`src/rtl/pc_sequencer.sv`:
```
// rtl/pc_sequencer.sv - program counter and instruction-fetch sequencer for the 8-bit MIPS core
// Optional macro PC_LINK_EN adds link_en/link_addr (return address captured on linked jumps).
module pc_sequencer #(
    parameter int                ADDR_W   = 8,
    parameter logic [ADDR_W-1:0] RESET_PC = '0,
    parameter int                MAX_WAIT = 15
) (
    input  logic              clk,
    input  logic              reset,
    output logic              imem_req,
    output logic [ADDR_W-1:0] imem_addr,
    input  logic              imem_ack,
    output logic              instr_valid,
    input  logic              stall,
    input  logic              branch_taken,
    input  logic [ADDR_W-1:0] branch_offset,
    input  logic              jump_en,
    input  logic [ADDR_W-1:0] jump_target,
    input  logic              halt,
`ifdef PC_LINK_EN
    input  logic              link_en,
    output logic [ADDR_W-1:0] link_addr,
`endif
    output logic [ADDR_W-1:0] pc,
    output logic [ADDR_W-1:0] pc_plus1,
    output logic              halted,
    output logic              fetch_timeout
);

    localparam logic [2:0] S_IDLE  = 3'd0;
    localparam logic [2:0] S_FETCH = 3'd1;
    localparam logic [2:0] S_EXEC  = 3'd2;
    localparam logic [2:0] S_HALT  = 3'd3;
    localparam logic [2:0] S_ERROR = 3'd4;

    // Last wait count before timeout; timeout fires after MAX_WAIT unacked fetch cycles.
    localparam logic [7:0] WAIT_LAST = 8'(MAX_WAIT - 1);

    logic [2:0]        r_state;
    logic [7:0]        r_wait;
    logic [ADDR_W-1:0] r_pc;
    logic [ADDR_W-1:0] w_pc_plus1;
    logic [ADDR_W-1:0] w_branch_pc;

    assign w_pc_plus1  = r_pc + 1'b1;
    assign w_branch_pc = w_pc_plus1 + branch_offset;

    always_ff @(posedge clk or posedge reset) begin
        if (reset) begin
            r_state <= S_IDLE;
            r_wait  <= '0;
            r_pc    <= RESET_PC;
        end else begin
            case (r_state)
                S_IDLE: r_state <= S_FETCH;
                S_FETCH: begin
                    if (imem_ack) begin
                        r_state <= S_EXEC;
                        r_wait  <= '0;
                    end else if (r_wait == WAIT_LAST) begin
                        r_state <= S_ERROR;
                    end else begin
                        r_wait <= r_wait + 8'd1;
                    end
                end
                S_EXEC: begin
                    if (halt) begin
                        r_state <= S_HALT;
                    end else if (!stall) begin
                        r_state <= S_FETCH;
                        if (jump_en)
                            r_pc <= jump_target;
                        else if (branch_taken)
                            r_pc <= w_branch_pc;
                        else
                            r_pc <= w_pc_plus1;
                    end
                end
                S_HALT:  r_state <= S_HALT;
                S_ERROR: r_state <= S_ERROR;
                default: r_state <= S_IDLE;
            endcase
        end
    end

`ifdef PC_LINK_EN
    logic [ADDR_W-1:0] r_link_addr;

    always_ff @(posedge clk or posedge reset) begin
        if (reset)
            r_link_addr <= '0;
        else if (r_state == S_EXEC && !halt && !stall && jump_en && link_en)
            r_link_addr <= w_pc_plus1;
    end

    assign link_addr = r_link_addr;
`endif

    // All handshake/status outputs are pure state decodes so none depend on inputs.
    assign imem_req      = (r_state == S_FETCH);
    assign imem_addr     = r_pc;
    assign instr_valid   = (r_state == S_EXEC);
    assign halted        = (r_state == S_HALT);
    assign fetch_timeout = (r_state == S_ERROR);
    assign pc            = r_pc;
    assign pc_plus1      = w_pc_plus1;

endmodule

```
`config.mk`:
```
export PLATFORM = ihp-sg13g2
export DESIGN_NAME = pc_sequencer
export DESIGN_NICKNAME = d
export VERILOG_FILES = /design/src/rtl/pc_sequencer.sv
export SDC_FILE = /design/constraint.sdc
export NUM_CORES = 1
export LEC_CHECK = 0
export ABC_AREA = 0
export BUFFER_PORTS_ARGS = -buffer_cell sg13g2_buf_2
export CORE_MARGIN = 20
export CORE_UTILIZATION = 55
export CTS_CLUSTER_SIZE = 4
export DETAILED_ROUTE_END_ITERATION = 8
export HOLD_SLACK_MARGIN = 0.06
export PLACE_DENSITY_LB_ADDON = 0.12
export SLEW_MARGIN = 10
export SYNTH_ARGS = -nofsm -noshare
export SYNTH_HDL_FRONTEND = slang
export SYNTH_SLANG_ARGS = --single-unit
```
`constraint.sdc`:
```
create_clock -name clk -period 1.6 [get_ports clk]
set_input_delay 0.08 -clock clk [delete_from_list [all_inputs] [get_ports clk]]
set_output_delay 0.08 -clock clk [all_outputs]
set_load 0.02 [all_outputs]
```
==> metrics, run 1 <==
outcome=complete, no violations; Layout Area Growth over Synthesis=16.1%; fillers=293; warnings from Yosys=1; Compound-Gate Fraction of Synth Area=21.7%; post-route design area=3580 sq um; critical path cell sequence=o21ai_1 > a221oi_1 > buf_2 > a22oi_1 > or3_1 > a21oi_2 > mux2_1 > xor2_1 > a21oi_1; Crit path arrival time=1550 ps; placed cells=288; largest family of logic cells by synthesized area=simple AND/OR/NAND/NOR gates; end of the critical path=imem_addr[7]; post-synthesis xor/xnor area fraction=6.12%; num rows=19; Detailed Route WL=6400 microns; DRC viols=0; initial cell density of the core=57.7%; net count after synthesis=257; final std cells w/o fill=296; crit path buf inv count=1; DRT Pass-1 Iters=4; Vert. Die Dim=115 microns; routed len/inst=21.6 microns; clock buffer depth=2; final worst path period need=1500 ps; remaining antenna violation count=0; CP delay by family, top=compound AO/OA/AOI/OAI gates; share of the synthesized area in the top cell type=30.2%; worst reg-to-reg setup slack=100 ps; Pwr Density=649 nW/um^2; largest net degree at the start of global routing=9; setup violators final=0; Root Buffer=buf_4; sequential area share after synthesis=30.2%; DR vias/cell=6.07; worst hold path class=input pin to flip-flop; Die Span X=115 microns; fmax=0.667 GHz; Yosys reg bits=19; vias in the first global route=1822; simple-gate share of the synthesized area=28.8%; RR Startpoint=imem_addr[0]; CP max stage delay=240 ps; Worst-path clk slew=40 ps; core area=5340 sq um; Metal3 wire length=3160 microns; cell count after synthesis=234; worst r2r path cells=9; worst-skew pair later-pin latency=180 ps; Startpoint Class=flip-flop; share of cells above drive strength 1=20.9%; Avg Cell Area, Syn=13.2 sq um; Antenna Cells=0; net count reported at finish=320; Slew headroom=83.9%; gr usage total=6.83%; mux share of post-synthesis cell area=2.94%; Mapped Area=3080 sq um; Ports=51; actual slew at the worst max-slew pin=404 ps; pins over their fanout limit=0; n_taps=0; Die ar.=13200 sq um; DR iter-0 viols=56; leading area contributor after synthesis=dfrbpq_1; initial antenna violation count=0; dpl hpwl=5220 microns; worst-path maximum fanout=7; leakage power=126 nW; top post-synthesis cells by area=dfrbpq_1 (30%), o21ai_1 (7.4%), a21oi_1 (6.2%), nand2_1 (4.9%), nor2_1 (4.2%); critical path startpoint=imem_addr[0]; Metal4 Routed Length=101 microns; Hold Slack=96.5 ps; total power=2.33 mW; worst setup path class=flip-flop to flip-flop; Fin Clk Skew=3.37 ps; Max Cap Viol=0; Fin. Hold Viols=0; H-tree depth=2; reg2reg end=imem_addr[7]; DP Area=3480 sq um; Crit path depth=9; VDD IR-drop max=7.62 mV; Setup TNS=0 ps; GP Congestion=0.562; slowest stage cell, crit path=dfrbpq_1; Clock Sinks=19; area of the multi-input gates=1840 sq um; first-pass GRT wire length=10200 microns; CTS tree=done; PortBufs=50; DR vias=1797; Final period util=93.7%; Distinct cells, synth=33; Num CTS Buffers=5; crit path capture type=flip-flop; gr ovfl total=0; critical path required time=1660 ps; Metal2 wire length=3140 microns; Seq. cell area=931 sq um; Slew Viols, Final=0
-- cell usage in the layout, fill, tap and decap left out, types with 5 or more instances in the layout --
cell type,synthesis,final
a21oi_1,21,21
a21o_1,5,5
mux2_1,5,5
nor2b_1,5,5
buf_2,2,51
inv_1,15,16
buf_4,5,5
dfrbpq_1,19,19
nand3_1,13,13
xnor2_1,9,9
o21ai_1,25,25
nor2_1,18,18
a22oi_1,12,12
nand2b_1,5,5
nand2_1,21,21
buf_1,10,24
-- registers in the layout, summed over array words and instances (netlist names) --
signal and cells:
r_wait 8, r_state 3, imem_addr 8
-- cell type report --
| class | instances | area share (%) |
|---|---|---|
| Clock buffer | 5 | 2.03 |
| Clock inverter | 1 | 0.152 |
| Multi-Input combinational cell | 180 | 51.3 |
| Sequential cell | 19 | 26.0 |
| Timing Repair Buffer | 76 | 18.2 |
| Inverter | 15 | 2.28 |
-- routing by layer --
metal / up-vias / part of all wire [%] / global-route usage [%]
Metal1: 951 / - / -
Metal2: 819 / 49 / 15.9
Metal3: 27 / 49 / 11.9
Metal4: 0 / 1.6 / 0
Metal5: - / 0 / 0
-- through the flow --
step           util (%)  setup WS [ps]
2_1_floorplan         -            113
3_3_place_gp       65.1            171
3_5_place_dp       65.1           64.9
4_1_cts            66.9           69.5
5_1_grt            67.0          -17.6
6_report           67.0            101
-- where the power goes --
group / switching (mW) / total, mW / internal (mW)
combinational: 0.658 / 1.13 / 0.475
sequential: 0.121 / 0.972 / 0.851
clock: 0.104 / 0.220 / 0.117
total: 0.883 / 2.33 / 1.44
-- cells in the mapped netlist --
cell	n
a21o_1	5
a21oi_1	21
a21oi_2	2
a221oi_1	2
a22oi_1	12
and2_1	3
and3_1	3
and4_1	2
buf_1	10
buf_2	2
buf_4	5
buf_8	3
dfrbpq_1	19
inv_1	15
mux2_1	5
nand2_1	21
nand2_2	1
nand2b_1	5
nand3_1	13
nand3b_1	3
nand4_1	4
nor2_1	18
nor2b_1	5
nor3_1	4
nor3_2	1
nor4_1	2
nor4_2	2
o21ai_1	25
or2_1	3
or3_1	4
or4_1	1
xnor2_1	9
xor2_1	4
-- what timing repair did --
item | 4_1_cts | 5_1_grt
endpoints found under the hold margin | 1 | 0
setup endpoints to repair | 0 | 4
gates resized for setup | 0 | 0
hold buffers | 1 | 0
setup buffers | 0 | 1
-- worst min-delay path by stage --
stage	cells past startpoint	endpoint	startpoint	slack, ps
final	3	imem_addr[6]	jump_target[6]	100
after global routing	3	imem_addr[4]	jump_target[4]	110
after CTS	3	imem_addr[6]	jump_target[6]	90
after detailed placement	2	r_wait[4]	imem_ack	250
after global placement	2	r_wait[4]	imem_ack	260
after floorplan	2	imem_addr[6]	jump_target[6]	210
-- kinds of logic after synthesis --
group / after synthesis
AOI/OAI and AO/OA: 67
xor gates and xnor gates: 13
buffers and inverters: 35
DFF: 19
muxes: 5
and+or+nand+nor: 95
-- worst reg2reg max path: cells and delay by family, from the launching register on --
| kind | cells | stage delay (ps) |
|---|---|---|
| mux | 1 | 170 |
| compound gates | 5 | 540 |
| buf+inv | 1 | 130 |
| xor+xnor | 1 | 100 |
| flops | 1 | 240 |
| simple gates | 1 | 190 |
Power figures use the tool's default switching activity.
==> run 2: changes to the inputs <==
--- a/config.mk
+++ b/config.mk
@@ -7,8 +7,11 @@
 export LEC_CHECK = 0
 export ABC_AREA = 0
 export BUFFER_PORTS_ARGS = -buffer_cell sg13g2_buf_2
+export CAP_MARGIN = 20
+export CELL_PAD_IN_SITES_DETAIL_PLACEMENT = 1
+export CELL_PAD_IN_SITES_GLOBAL_PLACEMENT = 1
 export CORE_MARGIN = 20
-export CORE_UTILIZATION = 55
+export CORE_UTILIZATION = 41
 export CTS_CLUSTER_SIZE = 4
 export DETAILED_ROUTE_END_ITERATION = 8
 export HOLD_SLACK_MARGIN = 0.06
==> run 2 against run 1 <==
Net effect: clock-buffer cell count did not move; critical path depth decreased by 1; critical endpoint unchanged; combinational power barely moved; final area is 0.86% lower; largest power group unchanged; die area up 22%.
==> metrics, run 2 (synthesis results as in run 1) <==
n_taps=0; Num CTS Buffers=5; Clk pwr share=9.7%; Fin Clk Skew=3.11 ps; Max Cap Viol=0; Antenna Cells=0; crit path capture type=flip-flop; Setup TNS=0 ps; DR iter-0 viols=68; Layout Area Growth over Synthesis=15.1%; remaining antenna violation count=0; Post-CTS Setup Inserts=0; P_int=1.44 mW; Die ar.=16100 sq um; combinational power share=48.1%; gr ovfl total=0; Reg power frac=42.2%; most frequent cells in the layout=buf_2 (53), o21ai_1 (25), nand2_1 (21), a21oi_1 (21), buf_1 (19); worst hold path class=input pin to flip-flop; PortBufs=50; Worst-path clk slew=40 ps; Vert. Die Dim=127 microns; cts-stage hold buffer count=0; final worst path period need=1510 ps; net count reported at finish=316; DP Area=3460 sq um; clock buffer depth=2; critical path cell sequence=a21oi_1 > a221oi_1 > a22oi_1 > or3_1 > a21oi_2 > mux2_1 > xor2_1 > a21oi_1; post-route design area=3550 sq um; Pwr Density=660 nW/um^2; commonest non-fill, non-tap cell in the layout=buf_2; routed len/inst=25.6 microns; Seq. cell area=933 sq um; pins over their fanout limit=0; worst setup path class=flip-flop to flip-flop; Clock Sinks=19; share of cells above drive strength 1=22.6%; Startpoint Class=flip-flop; Hold Slack=88.2 ps; fillers=552; area of the multi-input gates=1840 sq um; num rows=22; H-tree depth=2; Crit path arrival time=1580 ps; DRT Pass-1 Iters=4; DRC viols=0; setup violators final=0; first-pass GRT wire length=12000 microns; Die Span X=127 microns; Root Buffer=buf_4; total power=2.34 mW; Slew headroom=89.4%; critical path required time=1670 ps; DR vias/cell=6.01; vias in the first global route=1898; Slew Viols, Final=0; Final period util=94.3%; actual slew at the worst max-slew pin=265 ps; crit path buf inv count=0; Detailed Route WL=7480 microns; worst-skew pair later-pin latency=190 ps; outcome=complete, no violations; fmax=0.663 GHz; P_sw=0.902 mW; core area=7190 sq um; CTS tree=done; CP max stage delay=260 ps; CP delay by family, top=compound AO/OA/AOI/OAI gates; CTS resizes=0; initial cell density of the core=42.9%; GP Congestion=0.473; DR vias=1755; dpl hpwl=6050 microns; slowest stage cell, crit path=a221oi_1; initial antenna violation count=0; gr usage total=6.59%; largest net degree at the start of global routing=9; Ports=51; worst-path maximum fanout=5; Switching Share=38.5%; VDD IR-drop max=6.42 mV; leakage power=212 nW; Fin. Hold Viols=0; Most common cell on crit path=a21oi_1
==> run 2: changes by cell type in the layout (fill, tap and decap cells not counted) <==
cell	delta
buf_1	-5
buf_2	+2
and2_1	-1
and2_2	+1
dfrbpq_1	-1
dfrbpq_2	+1
dlygate4sd3_1	-1
==> run 2: metal layers <==
metal | vias to the layer above | track usage [%] | wire length, microns
Metal1 | 946 | - | -
Metal2 | 803 | 18.4 | 4490
Metal3 | 6 | 9.19 | 2930
Metal4 | 0 | 0 | 60
Metal5 | - | 0 | 0
==> run 2: path summary, 6_finish.rpt <==
kind	depth (start not counted)	endpoint	from	slack, ps
max in group asynchronous	3	imem_addr[7]	reset	1070
min in group asynchronous	2	r_wait[2]	reset	240
max reg2reg	8	imem_addr[7]	imem_addr[2]	90
min	3	imem_addr[6]	jump_target[6]	90
min reg2reg	1	r_wait[2]	r_wait[2]	320
max	8	imem_addr[7]	imem_addr[2]	90
==> run 2: stage by stage <==
step	std cells	setup slack (ps)	util [%]
finish	292	91.5	49.4
floorplan	234	113	-
global route	292	-7.56	49.4
detailed placement	286	86.3	48.2
CTS	292	64.5	49.3
global placement	286	110	48.2
==> run 2: power by group through the flow <==
stage	Combinational (mW)	Clock (mW)	Sequential (mW)
after detailed placement	1.13	0	0.998
after global placement	1.11	0	0.991
after CTS	1.14	0.236	0.992
final	1.13	0.227	0.990
after global routing	1.24	0.255	1.01
after floorplan	0.740	0	1.02
==> run 2: worst register-to-register path: stages (launching register included) <==
cell and delay [ps]:
dfrbpq_1 220, a21oi_1 80, a221oi_1 260, a22oi_1 200, or3_1 200, a21oi_2 80
mux2_1 170, xor2_1 100, a21oi_1 70
==> run 2: layout make-up <==
| type | count | area share, % |
|---|---|---|
| flip-flops and latches | 19 | 26.3 |
| clock inverters | 1 | 0.153 |
| repair buffers | 72 | 17.4 |
| inverters | 15 | 2.30 |
| clock buffers | 5 | 2.04 |
| multi-input cells | 180 | 51.8 |
